**src/rtl/hazard_pkg.sv**
```systemverilog
// rtl/hazard_pkg.sv - shared types and encodings for the pipeline hazard controller
package hazard_pkg;

  typedef enum logic {
    RUN      = 1'b0,
    MEM_WAIT = 1'b1
  } fsm_t;

  localparam logic [1:0] FWD_RF  = 2'b00;
  localparam logic [1:0] FWD_WB  = 2'b01;
  localparam logic [1:0] FWD_MEM = 2'b10;

  localparam logic [1:0] RES_SRC_LOAD = 2'b01;

endpackage

```
**src/rtl/fwd_sel.sv**
```systemverilog
// rtl/fwd_sel.sv - operand forwarding priority selector, Memory stage over Writeback
module fwd_sel
  import hazard_pkg::*;
#(
  parameter int ADDR_W = 5
) (
  input  logic [ADDR_W-1:0] rs,
  input  logic [ADDR_W-1:0] rd_m,
  input  logic              reg_write_m,
  input  logic [ADDR_W-1:0] rd_w,
  input  logic              reg_write_w,
  output logic [1:0]        fwd
);

  // x0 is hardwired to zero, so a write to it is never forwarded.
  always_comb begin
    fwd = FWD_RF;
    if (reg_write_m && (rd_m != '0) && (rd_m == rs)) begin
      fwd = FWD_MEM;
    end else if (reg_write_w && (rd_w != '0) && (rd_w == rs)) begin
      fwd = FWD_WB;
    end
  end

endmodule

```
**src/rtl/hazard_ctrl_p.sv**
```systemverilog
// rtl/hazard_ctrl_p.sv - stall/flush/forward control and data-memory wait sequencing
module hazard_ctrl_p
  import hazard_pkg::*;
#(
  parameter int CNT_WIDTH = 32,
  parameter int TIMEOUT   = 256,
  parameter int ADDR_W    = 5
) (
  input  logic                 clk,
  input  logic                 rst,
  input  logic [ADDR_W-1:0]    rs1_d,
  input  logic [ADDR_W-1:0]    rs2_d,
  input  logic [ADDR_W-1:0]    rs1_e,
  input  logic [ADDR_W-1:0]    rs2_e,
  input  logic [ADDR_W-1:0]    rd_e,
  input  logic [ADDR_W-1:0]    rd_m,
  input  logic [ADDR_W-1:0]    rd_w,
  input  logic [1:0]           result_src_e,
  input  logic                 reg_write_m,
  input  logic                 reg_write_w,
  input  logic                 pc_src_e,
  input  logic                 dmem_req_m,
  input  logic                 dmem_ready,
  output logic                 stall_f,
  output logic                 stall_d,
  output logic                 stall_e,
  output logic                 stall_m,
  output logic                 flush_d,
  output logic                 flush_e,
  output logic                 flush_w,
  output logic [1:0]           forward_a_e,
  output logic [1:0]           forward_b_e,
  output logic [CNT_WIDTH-1:0] stall_cnt,
  output logic [CNT_WIDTH-1:0] flush_cnt,
  output logic                 mem_timeout
);

  localparam int WC_W = $clog2(TIMEOUT + 1);

  fsm_t            state, state_nxt;
  logic [WC_W-1:0] wait_cnt, wait_cnt_nxt;
  logic            freeze;
  logic            load_use;
  logic            branch_flush;
  logic            timeout_hit;
  logic [1:0]      fwd_a, fwd_b;

  fwd_sel #(.ADDR_W(ADDR_W)) u_fwd_a (
    .rs          (rs1_e),
    .rd_m        (rd_m),
    .reg_write_m (reg_write_m),
    .rd_w        (rd_w),
    .reg_write_w (reg_write_w),
    .fwd         (fwd_a)
  );

  fwd_sel #(.ADDR_W(ADDR_W)) u_fwd_b (
    .rs          (rs2_e),
    .rd_m        (rd_m),
    .reg_write_m (reg_write_m),
    .rd_w        (rd_w),
    .reg_write_w (reg_write_w),
    .fwd         (fwd_b)
  );

  always_ff @(posedge clk or negedge rst) begin
    if (!rst) begin
      state       <= RUN;
      wait_cnt    <= '0;
      stall_cnt   <= '0;
      flush_cnt   <= '0;
      mem_timeout <= 1'b0;
    end else begin
      state    <= state_nxt;
      wait_cnt <= wait_cnt_nxt;
      if (stall_f && (stall_cnt != '1)) begin
        stall_cnt <= stall_cnt + CNT_WIDTH'(1);
      end
      if (branch_flush && (flush_cnt != '1)) begin
        flush_cnt <= flush_cnt + CNT_WIDTH'(1);
      end
      if (timeout_hit) begin
        mem_timeout <= 1'b1;
      end
    end
  end

  // Everything is held low while reset is asserted, even with a request pending.
  always_comb begin
    state_nxt    = state;
    wait_cnt_nxt = '0;
    freeze       = 1'b0;
    timeout_hit  = 1'b0;
    load_use     = 1'b0;
    branch_flush = 1'b0;
    stall_f      = 1'b0;
    stall_d      = 1'b0;
    stall_e      = 1'b0;
    stall_m      = 1'b0;
    flush_d      = 1'b0;
    flush_e      = 1'b0;
    flush_w      = 1'b0;
    forward_a_e  = FWD_RF;
    forward_b_e  = FWD_RF;

    if (rst) begin
      case (state)
        RUN: begin
          if (dmem_req_m && !dmem_ready) begin
            freeze    = 1'b1;
            state_nxt = MEM_WAIT;
          end
        end
        MEM_WAIT: begin
          if (dmem_ready) begin
            state_nxt = RUN;
          end else begin
            freeze       = 1'b1;
            wait_cnt_nxt = (wait_cnt == WC_W'(TIMEOUT)) ? wait_cnt : wait_cnt + WC_W'(1);
            timeout_hit  = (wait_cnt == WC_W'(TIMEOUT - 1));
          end
        end
        default: state_nxt = RUN;
      endcase

      load_use = (result_src_e == RES_SRC_LOAD) && (rd_e != '0) &&
                 ((rd_e == rs1_d) || (rd_e == rs2_d));
      branch_flush = pc_src_e && !freeze;

      if (freeze) begin
        stall_f = 1'b1;
        stall_d = 1'b1;
        stall_e = 1'b1;
        stall_m = 1'b1;
        flush_w = 1'b1;
      end else if (pc_src_e) begin
        // Younger instructions are discarded, so a coincident load-use stall is moot.
        flush_d = 1'b1;
        flush_e = 1'b1;
      end else if (load_use) begin
        stall_f = 1'b1;
        stall_d = 1'b1;
        flush_e = 1'b1;
      end

      forward_a_e = fwd_a;
      forward_b_e = fwd_b;
    end
  end

endmodule

```
**config.mk**
```make
export PLATFORM = ihp-sg13g2
export DESIGN_NAME = hazard_ctrl_p
export DESIGN_NICKNAME = d
export VERILOG_FILES = /design/src/rtl/hazard_pkg.sv /design/src/rtl/fwd_sel.sv /design/src/rtl/hazard_ctrl_p.sv
export SDC_FILE = /design/constraint.sdc
export NUM_CORES = 1
export LEC_CHECK = 0
export ABC_AREA = 0
export BUFFER_PORTS_ARGS = -buffer_cell sg13g2_buf_2
export CORE_AREA = 24 24 141 144
export DETAILED_ROUTE_END_ITERATION = 12
export DIE_AREA = 0 0 165 168
export PLACE_DENSITY = 0.89
export SYNTH_ARGS = -nofsm -noshare
export SYNTH_HDL_FRONTEND = slang
export SYNTH_HIERARCHICAL = 1
export SYNTH_SLANG_ARGS = --single-unit
```
**constraint.sdc**
```tcl
create_clock -name clk -period 1.7 [get_ports clk]
set_input_delay 0.425 -clock clk [delete_from_list [all_inputs] [get_ports clk]]
set_output_delay 0.425 -clock clk [all_outputs]
set_load 0.005 [all_outputs]
```
==> results.md, run 1 <==
* Outcome: finished with violations
* Failing checks: max-fanout violations
* Netlist cell types at 30
* Min Tclk post-route at 1.627 ns
* Die height at 168 µm
* Logic gate share of total power at 8.3%
* Reported max-cap violation count at 0
* Clk Latency, worst-skew pair at 0.33 ns
* Hold crit path type: primary input to register
* Final Hold Vio Count at 0
* Top-area cell type share of the netlist area at 51.96%
* Critical setup path kind: primary input to primary output
* Maximum VDD drop at 10.19 mV
* Hold WS at 0.2589 ns
* Pins Over Slew Limit at 0
* GRT overflow at 0
* Antenna violations before repair at 0
* CTS Buffer Depth at 2
* Startpoint types: primary input
* Metal3 Resource Use GR at 11.20%
* DR vias/cell at 5.917
* R2R cell count at 6
* Global-route wire length before repair at 23,410 µm
* DRT Pass-1 Iters at 4
* GP Congestion at 0.5697
* Register share of total power at 63.1%
* NetSw at 689.3 µW
* Post-Syn Nets at 420
* Final Cycle Share at 95.72%
* Dpl ws at -0.08383 ns
* Final setup violation count at 0
* Hold-fix buffers at CTS at 0
* Pwr Density at 461.6 nW/µm²
* CTS Buf Count at 17
* Layout Utilization at 64.95%
* Synth Cell Area at 7071 µm²
* Syn. warnings at 5
* ANT cells at 0
* Starting density of the core at 51.73%
* Slew @ Worst Pin at 0.2630 ns
* Tap Count at 0
* Die footprint at 27,720 µm²
* Metal2 Use GR at 19.70%
* Total GRT Usage at 7.515%
* Remaining DRCs at 0
* IO Count at 120
* Switching part of the total at 16.82%
* Row count at 31
* Worst Setup SP: rd_e[1]
* CP endpoint kind: primary output
* Crit path to: flush_e
* Largest net degree at the start of global routing at 17
* Internal Power at 3.408 mW
* CTS clock-pin slew for the worst setup and hold paths at 0.03 ns
* Fillers at 659
* FF-to-FF Start: stall_cnt[2]
* Share of cells above drive strength 1 at 28.86%
* Metal4 GRT Util at 0%
* Via Count at 3,260
* Slew HR at 89.51%
* Sequential-to-total area share from yosys stat at 51.96%
* Root Driver: buf_4
* H-tree Lvls at 4
* Critical path peak fanout at 3
* Core footprint at 13,670 µm²
* Most used cells in the layout excluding fill and tap cells: buf_2, dfrbpq_1, xnor2_1, xor2_1, buf_1
* Number of I/O port buffers at 119
* Gr busiest metal: Metal2
* Die Width at 165 µm
* Vias in the first global route at 3,341
* WP data required at 1.27 ns
* Reg2Reg Capture Point: stall_cnt[22]
* Clock Skew at 0.006624 ns
* Synth area leader: dfrbpq_1
* Worst setup margin at 0.07268 ns
* Leak at 357.8 nW
* Dominant synthesized flop cell: dfrbpq_1
* Post-detail-place hpwl at 12,620 µm
* Detailed Route WL at 15,470 µm
* Syn Inst Count at 376
* R2r setup slk at 0.10 ns
* First DRT Iteration DRCs at 182
* Nets at 592
* Average size of a mapped cell at 18.81 µm²
* Pins over their fanout limit at 1
* CTS tree: built
* Synth area leaders: dfrbpq_1, xnor2_1, xor2_1
* Clock power share at 28.6%
* Design area at 8878 µm²
* Critical path data arrival time at 1.20 ns
* Fin cells at 551
* Clk sink count at 75
* Commonest non-fill, non-tap cell in the layout: buf_2
* DP Area at 8430 µm²
* P&R area growth vs syn at 25.56%
* Detail Route Antenna Nets at 0
* Maximum clock rate at 614.5 MHz
* Post-synthesis register bit count at 75
* Placed cell count at 528
* Wire per inst at 28.07 µm
-- worst min-delay path by stage --
stage | cells past startpoint | end | slack (ns) | from
3_3_place_gp | 1 | flush_cnt[15] | 0.28 | flush_cnt[15]
3_5_place_dp | 1 | stall_cnt[3] | 0.28 | stall_cnt[3]
5_1_grt | 2 | state | 0.24 | dmem_ready
6_report | 2 | state | 0.26 | dmem_ready
4_1_cts | 2 | state | 0.24 | dmem_ready
2_1_floorplan | 2 | state | 0.27 | state
-- Yosys cell counts, drive strengths merged (5+ instances only) --
master and n:
nor2 26, and2 15, inv 8, or2 5, a21oi 9, o21ai 5
xor2 37, and4 14, nand2 22, nor4 10, buf 7, nand4 20
dfrbpq 75, nand3 29, nor3 15, xnor2 52, and3 6
-- flip-flops by register name, summed over array words and instances (netlist names) --
| signal | flops |
|---|---|
| state | 1 |
| wait_cnt | 9 |
| stall_cnt | 32 |
| mem_timeout | 1 |
| flush_cnt | 32 |
-- power by group through the flow --
stage | clock network, mW | registers [mW] | logic (mW)
floorplan | 0 | 2.61 | 0.111
global placement | 0 | 2.60 | 0.322
detailed placement | 0 | 2.61 | 0.339
CTS | 1.20 | 2.58 | 0.340
global route | 1.26 | 2.59 | 0.371
finish | 1.17 | 2.59 | 0.340
-- logic make-up (layout without fill, tap and decap cells) --
group,count (synthesis),count (layout),synth area share (%)
AO/OA/AOI/OAI,20,20,2.899
XOR/XNOR,89,89,18.27
buffers and inverters,15,190,1.565
flip-flops,75,75,51.96
multiplexers,4,4,1.026
AND/OR/NAND/NOR,173,173,24.28
-- routing by layer --
| layer | share of wire [%] | routed length, µm | vias to the layer above |
|---|---|---|---|
| Metal3 | 41 | 6379 | 66 |
| Metal4 | 1.6 | 254 | 0 |
| Metal5 | 0 | 0 | - |
| Metal2 | 57 | 8834 | 1481 |
| Metal1 | - | - | 1713 |
-- worst max-delay path, stage by stage --
cell	delay, ns
buf_2	0.08
xor2_1	0.13
nor3_2	0.14
a22oi_1	0.12
nand2b_1	0.11
a21oi_1	0.10
buf_2	0.10
-- metrics by stage --
stage               total power [mW]  setup TNS (ns)
floorplan                      2.721               0
global placement               2.923               0
detailed placement             2.947         -0.4163
CTS                            4.120               0
global route                   4.223        -0.01031
finish                         4.098               0
-- cell type report --
type	count	area [µm²]	area share, %
Sequential cell	75	3674	41.39
Clock inverter	5	27.22	0.3066
Timing Repair Buffer	160	1433	16.15
Multi-Input combinational cell	286	3308	37.26
Clock buffer	17	391.9	4.414
Inverter	8	43.55	0.4905
-- repair_timing --
item                                    4_1_cts  5_1_grt
setup buffers                                 0        1
gates resized for setup                       0        4
endpoints found under the setup margin        0        3
Note: power is estimated with default switching activity, not from simulation.
==> run 2, diff against run 1 <==
--- a/config.mk
+++ b/config.mk
@@ -8,9 +8,10 @@
 export ABC_AREA = 0
 export BUFFER_PORTS_ARGS = -buffer_cell sg13g2_buf_2
 export CORE_AREA = 24 24 141 144
+export CTS_CLUSTER_SIZE = 6
 export DETAILED_ROUTE_END_ITERATION = 12
 export DIE_AREA = 0 0 165 168
-export PLACE_DENSITY = 0.89
+export PLACE_DENSITY = 0.8
 export SYNTH_ARGS = -nofsm -noshare
 export SYNTH_HDL_FRONTEND = slang
 export SYNTH_HIERARCHICAL = 1
==> results.md, run 2 (synthesis results as in run 1) <==
* Slowest-stage cell, CP: nor3_2
* Row count at 31 (unchanged)
* FF-to-FF Start: stall_cnt[1]
* Switching part of the total at 16.36% (-0.46 points)
* Remaining DRCs at 0 (unchanged)
* Via Count at 3,210 (-1.5%)
* Leak at 358.0 nW (about the same)
* Pins Over Slew Limit at 0 (unchanged)
* Top Registers: flush_cnt: 32 flops, stall_cnt: 32 flops, wait_cnt: 9 flops
* Die height at 168 µm (unchanged)
* Die Width at 165 µm (unchanged)
* CP endpoint kind: primary output
* Hold-fix buffers at CTS at 0 (unchanged)
* Metal2 Use GR at 18.73% (-0.96 points)
* Vias in the first global route at 3,329 (-0.36%)
* Hold path start: dmem_ready
* Detail Route Antenna Nets at 0 (unchanged)
* Outcome: finished with violations
* Hold EP: state
* DR vias/cell at 5.967 (+0.85%)
* First DRT Iteration DRCs at 150 (-18%)
* Register area at 3674 µm² (unchanged)
* Resized cells post-CTS at 0 (unchanged)
* Gr busiest metal: Metal2
* CP cell instances: buf_2, xor2_1, nor3_2, a22oi_1, nand2b_1, a21oi_1, buf_2
* Reported max-cap violation count at 0 (unchanged)
* Maximum VDD drop at 6.235 mV (-39%)
* Clock Skew at 0.004203 ns (-0.002421 ns)
* GRT overflow at 0 (unchanged)
* CTS clock-pin slew for the worst setup and hold paths at 0.03 ns (about the same)
* Root Driver: buf_4
* RSZ-0062 raised after global routing: no
* Starting density of the core at 51.73% (unchanged)
* Pwr Density at 464.2 nW/µm² (+0.55%)
* CP dominant cell by count: buf_2
* Clock power share at 28.7% (about the same)
* Commonest non-fill, non-tap cell in the layout: buf_2
* Antenna violations before repair at 0 (unchanged)
* Metal3 Resource Use GR at 10.88% (-0.32 points)
* Maximum clock rate at 627.1 MHz (+2.1%)
* Critical path data arrival time at 1.17 ns (-0.03 ns)
* CTS Buf Count at 17 (unchanged)
* Tap Count at 0 (unchanged)
* DRT Pass-1 Iters at 4 (unchanged)
* Design area at 8749 µm² (-1.5%)
* WP data required at 1.27 ns (about the same)
* Hold depth at 2 (unchanged)
* Largest net degree at the start of global routing at 17 (unchanged)
* Area of the multi-input gates at 3300 µm² (-0.22%)
* Failing checks: max-fanout violations
* Crit-path max cell delay at 0.13 ns (about the same)
* Number of I/O port buffers at 119 (unchanged)
* Core footprint at 13,670 µm² (unchanged)
* Reg2Reg Capture Point: stall_cnt[22]
* Metal4 GRT Util at 0.08033% (+0.080 points)
* Slew HR at 89.38% (-0.13 points)
* H-tree Lvls at 4 (unchanged)
* R2r setup slk at 0.16 ns (+0.06 ns)
* Global-route wire length before repair at 22,430 µm (-4.2%)
* Clk sink count at 75 (unchanged)
* CTS tree: built
* DP Area at 8315 µm² (-1.4%)
* Total GRT Usage at 7.228% (-0.29 points)
* Final Cycle Share at 93.80% (-1.9 points)
* Design Power at 4.061 mW (-0.91%)
* Fillers at 699 (+6.1%)
* Die footprint at 27,720 µm² (unchanged)
* Internal Power at 3.396 mW (-0.36%)
* Most used cells in the layout excluding fill and tap cells: buf_2, dfrbpq_1, xnor2_1, xor2_1, nand3_1
* CTS Buffer Depth at 2 (unchanged)
* Final Hold Vio Count at 0 (unchanged)
* Logic gate share of total power at 7.3% (-1.0 points)
* R2R cell count at 6 (unchanged)
* Setup Fix Bufs, Post-CTS at 0 (unchanged)
* Clk Latency, worst-skew pair at 0.33 ns (about the same)
* IO Count at 120 (unchanged)
* Slew @ Worst Pin at 0.2662 ns (+0.003170 ns)
* Detailed Route WL at 14,620 µm (-5.5%)
* Post-detail-place hpwl at 12,130 µm (-3.9%)
* ANT cells at 0 (unchanged)
* Pins over their fanout limit at 1 (unchanged)
* GP Congestion at 0.5720 (+0.40%)
* Share of cells above drive strength 1 at 28.44% (-0.42 points)
* NetSw at 664.5 µW (-3.6%)
* Min Tclk post-route at 1.595 ns (-0.03278 ns)
* Critical setup path kind: primary input to primary output
* Startpoint types: primary input
* Final setup violation count at 0 (unchanged)
* Wire per inst at 27.17 µm (-3.2%)
* Nets at 579 (-2.2%)
* Register share of total power at 64.0% (+0.9 points)
* Hold crit path type: primary input to register
* P&R area growth vs syn at 23.74%
* Critical path peak fanout at 3 (unchanged)
run 2: cell types whose count changed in the layout (fill, tap and decap cells not counted), sizes merged:
cell  before  now
buf      177  164
run 2: layout make-up:
type | count | share of cell area (%)
Timing Repair Buffer | 147 | 14.99
Sequential cell | 75 | 42.00
Multi-Input combinational cell | 286 | 37.72
Clock inverter | 5 | 0.3111
Inverter | 8 | 0.4977
Clock buffer | 17 | 4.479
run 2: per-layer routing:
layer | wire (µm) | vias up
Metal3 | 6232 | 49
Metal1 | - | 1687
Metal4 | 267 | 0
Metal5 | 0 | -
Metal2 | 8119 | 1474
run 2: worst max-delay path by stage:
stage            start            end  slack [ns]  depth (start not counted)
2_1_floorplan  rd_e[1]        stall_f        0.11                          5
3_3_place_gp   rd_e[1]  stall_cnt[18]       -0.02                          9
3_5_place_dp   rd_e[1]  stall_cnt[18]       -0.07                          9
4_1_cts        rd_e[1]        flush_e        0.05                          7
5_1_grt        rd_e[0]        flush_e       0.004                          7
6_report       rd_e[0]        flush_e        0.11                          7
run 2: stage by stage:
stage	cells	setup WS, ns	hold WS (ns)	TNS (ns)	utilization, %
global placement	516	-0.01735	0.2751	-0.01735	60.84
global route	538	0.003945	0.2383	0	64.01
CTS	538	0.04711	0.2404	0	63.91
detailed placement	516	-0.06913	0.2832	-0.2444	60.84
finish	538	0.1055	0.2548	0	64.01
floorplan	376	0.1116	0.2721	0	-
run 2: worst max-delay path, delay by kind of cell:
kind,cells,cell delay [ns]
xor+xnor,1,0.12
simple gates,2,0.25
compound gates,2,0.20
buf+inv,2,0.17
run 2: power groups by stage:
stage | combinational (mW) | clock [mW] | sequential (mW)
floorplan | 0.111 | 0 | 2.61
global placement | 0.293 | 0 | 2.62
detailed placement | 0.301 | 0 | 2.62
CTS | 0.302 | 1.19 | 2.60
global route | 0.329 | 1.25 | 2.61
finish | 0.297 | 1.17 | 2.60
==> run 3, diff against run 2 <==
--- a/config.mk
+++ b/config.mk
@@ -12,6 +12,7 @@
 export DETAILED_ROUTE_END_ITERATION = 12
 export DIE_AREA = 0 0 165 168
 export PLACE_DENSITY = 0.8
+export REMOVE_ABC_BUFFERS = 1
 export SYNTH_ARGS = -nofsm -noshare
 export SYNTH_HDL_FRONTEND = slang
 export SYNTH_HIERARCHICAL = 1
==> results.md, run 3 (synthesis results as in run 1) <==
* Post-detail-place hpwl at 12,320 µm (+1.6%)
* Vias in the first global route at 3,362 (+0.99%)
* Detail Route Antenna Nets at 0 (unchanged)
* Top Registers: flush_cnt: 32 flops, stall_cnt: 32 flops, wait_cnt: 9 flops
* Design Power at 4.097 mW (+0.89%)
* CTS Buf Count at 17 (unchanged)
* Design area at 8869 µm² (+1.4%)
* Startpoint types: primary input
* WP data required at 1.27 ns (about the same)
* Leak at 355.1 nW (-0.80%)
* CTS tree: built
* Pins Over Slew Limit at 0 (unchanged)
* DRT Pass-1 Iters at 4 (unchanged)
* Fin cells at 548 (+1.9%)
* Hold crit path type: primary input to register
* Wire per inst at 27.40 µm (+0.85%)
* CTS Buffer Depth at 2 (unchanged)
* Critical path data arrival time at 1.22 ns (+0.05 ns)
* Dpl ws at -0.03215 ns (+0.03697 ns)
* Final Hold Vio Count at 0 (unchanged)
* Die height at 168 µm (unchanged)
* Metal4 wire len at 338 µm (+27%)
* Placed cell count at 526 (+1.9%)
* Final setup violation count at 0 (unchanged)
* Total GRT Usage at 7.479% (+0.25 points)
* Core footprint at 13,670 µm² (unchanged)
* Commonest non-fill, non-tap cell in the layout: buf_2
* Tap Count at 0 (unchanged)
* Antenna violations before repair at 0 (unchanged)
* Register area at 3674 µm² (unchanged)
* Share of cells above drive strength 1 at 29.01% (+0.58 points)
* Reported max-cap violation count at 0 (unchanged)
* Slew @ Worst Pin at 0.3359 ns (+0.06973 ns)
* Number of I/O port buffers at 119 (unchanged)
* Die Width at 165 µm (unchanged)
* H-tree Lvls at 4 (unchanged)
* Min Tclk post-route at 1.645 ns (+0.05059 ns)
* Root Driver: buf_4
* Detailed Route WL at 15,020 µm (+2.7%)
* Area of the multi-input gates at 3333 µm² (+0.99%)
* Slew HR at 86.60% (-2.8 points)
* Final Cycle Share at 96.77% (+3.0 points)
* Nets at 589 (+1.7%)
* First DRT Iteration DRCs at 234 (+56%)
* Global-route wire length before repair at 23,000 µm (+2.6%)
* DR vias/cell at 5.911 (-0.94%)
* Clk Latency, worst-skew pair at 0.34 ns (about the same)
* Hold-fix buffers at CTS at 0 (unchanged)
* CTS clock-pin slew for the worst setup and hold paths at 0.03 ns (about the same)
* DP Area at 8402 µm² (+1.0%)
* Maximum clock rate at 607.9 MHz (-3.1%)
* Pwr Density at 461.9 nW/µm² (-0.48%)
* Setup TNS at 0 ns (unchanged)
* Via Count at 3,239 (+0.90%)
* Outcome: finished with violations
* GP Congestion at 0.6055 (+5.9%)
* DR WL Metal3 at 6813 µm (+9.3%)
* RSZ-0062 raised after global routing: no
* Largest net degree at the start of global routing at 17 (unchanged)
* P&R area growth vs syn at 25.43%
* Remaining DRCs at 0 (unchanged)
* Hold WS at 0.2499 ns (-0.004846 ns)
* Clock Skew at 0.006214 ns (+0.002011 ns)
* GRT overflow at 0 (unchanged)
* Maximum VDD drop at 6.674 mV (+7.0%)
* Starting density of the core at 51.73% (unchanged)
* Fillers at 684 (-2.1%)
* Row count at 31 (unchanged)
* IO Count at 120 (unchanged)
* CP endpoint kind: primary output
* Critical setup path kind: primary input to primary output
* Pins over their fanout limit at 1 (unchanged)
* Setup Fix Bufs, Post-CTS at 0 (unchanged)
* Most used cells in the layout excluding fill and tap cells: buf_2, dfrbpq_1, xnor2_1, xor2_1, buf_1
* Failing checks: max-fanout violations
* Worst setup margin at 0.05487 ns (-0.05059 ns)
* Routed Metal2 length at 7865 µm (-3.1%)
* Die footprint at 27,720 µm² (unchanged)
* Critical path peak fanout at 3 (unchanged)
* Clk sink count at 75 (unchanged)
* Layout Utilization at 64.89% (+0.88 points)
* ANT cells at 0 (unchanged)
[run 3: changes by cell type in the layout (fill, tap and decap cells not counted)]
cell / delta
a21oi_1: -2
a21oi_2: +2
buf_1: +10
buf_2: -1
buf_8: +1
nor2_1: -3
nor2_2: +3
nor4_1: -1
nor4_2: +1
[run 3: timing repair]
action	4_1_cts	5_1_grt
pin swaps	0	0
resized for setup	1	7
setup endpoints to repair	1	3
[run 3: worst paths after layout]
path | start | end | slack (ns) | depth (start not counted)
max | rd_e[2] | flush_e | 0.05 | 8
min | dmem_ready | state | 0.25 | 2
max reg2reg | stall_cnt[1] | stall_cnt[26] | 0.16 | 6
min reg2reg | flush_cnt[3] | flush_cnt[3] | 0.30 | 1
max in group asynchronous | rst | stall_cnt[3] | 0.45 | 5
min in group asynchronous | rst | flush_cnt[11] | 0.29 | 1
[run 3: where the power goes]
part           internal [mW]  total, mW  switching [mW]
Sequential              2.52       2.59          0.0719
Combinational          0.168      0.327           0.159
Clock                  0.717       1.18           0.459
Total                   3.41       4.10           0.690
[run 3: critical path, cell delays in order]
cell      delay (ns)
buf_2           0.08
xor2_1          0.12
nor3_2          0.15
a22oi_1         0.10
buf_1           0.08
nand2b_1        0.08
a21oi_1         0.09
buf_2           0.10
[run 3: layout make-up]
class	instances	area share, %
clock buffers	17	4.419
multi-input cells	286	37.58
flip-flops and latches	75	41.43
clock inverters	5	0.3069
inverters	8	0.4910
repair buffers	157	15.77
[run 3: metal layers]
layer / track usage, % / vias to the layer above / part of all wire [%]
Metal3: 11.87 / 65 / 45
Metal5: 0 / - / 0
Metal4: 0.09640 / 0 / 2.3
Metal2: 18.61 / 1461 / 52
Metal1: - / 1713 / -
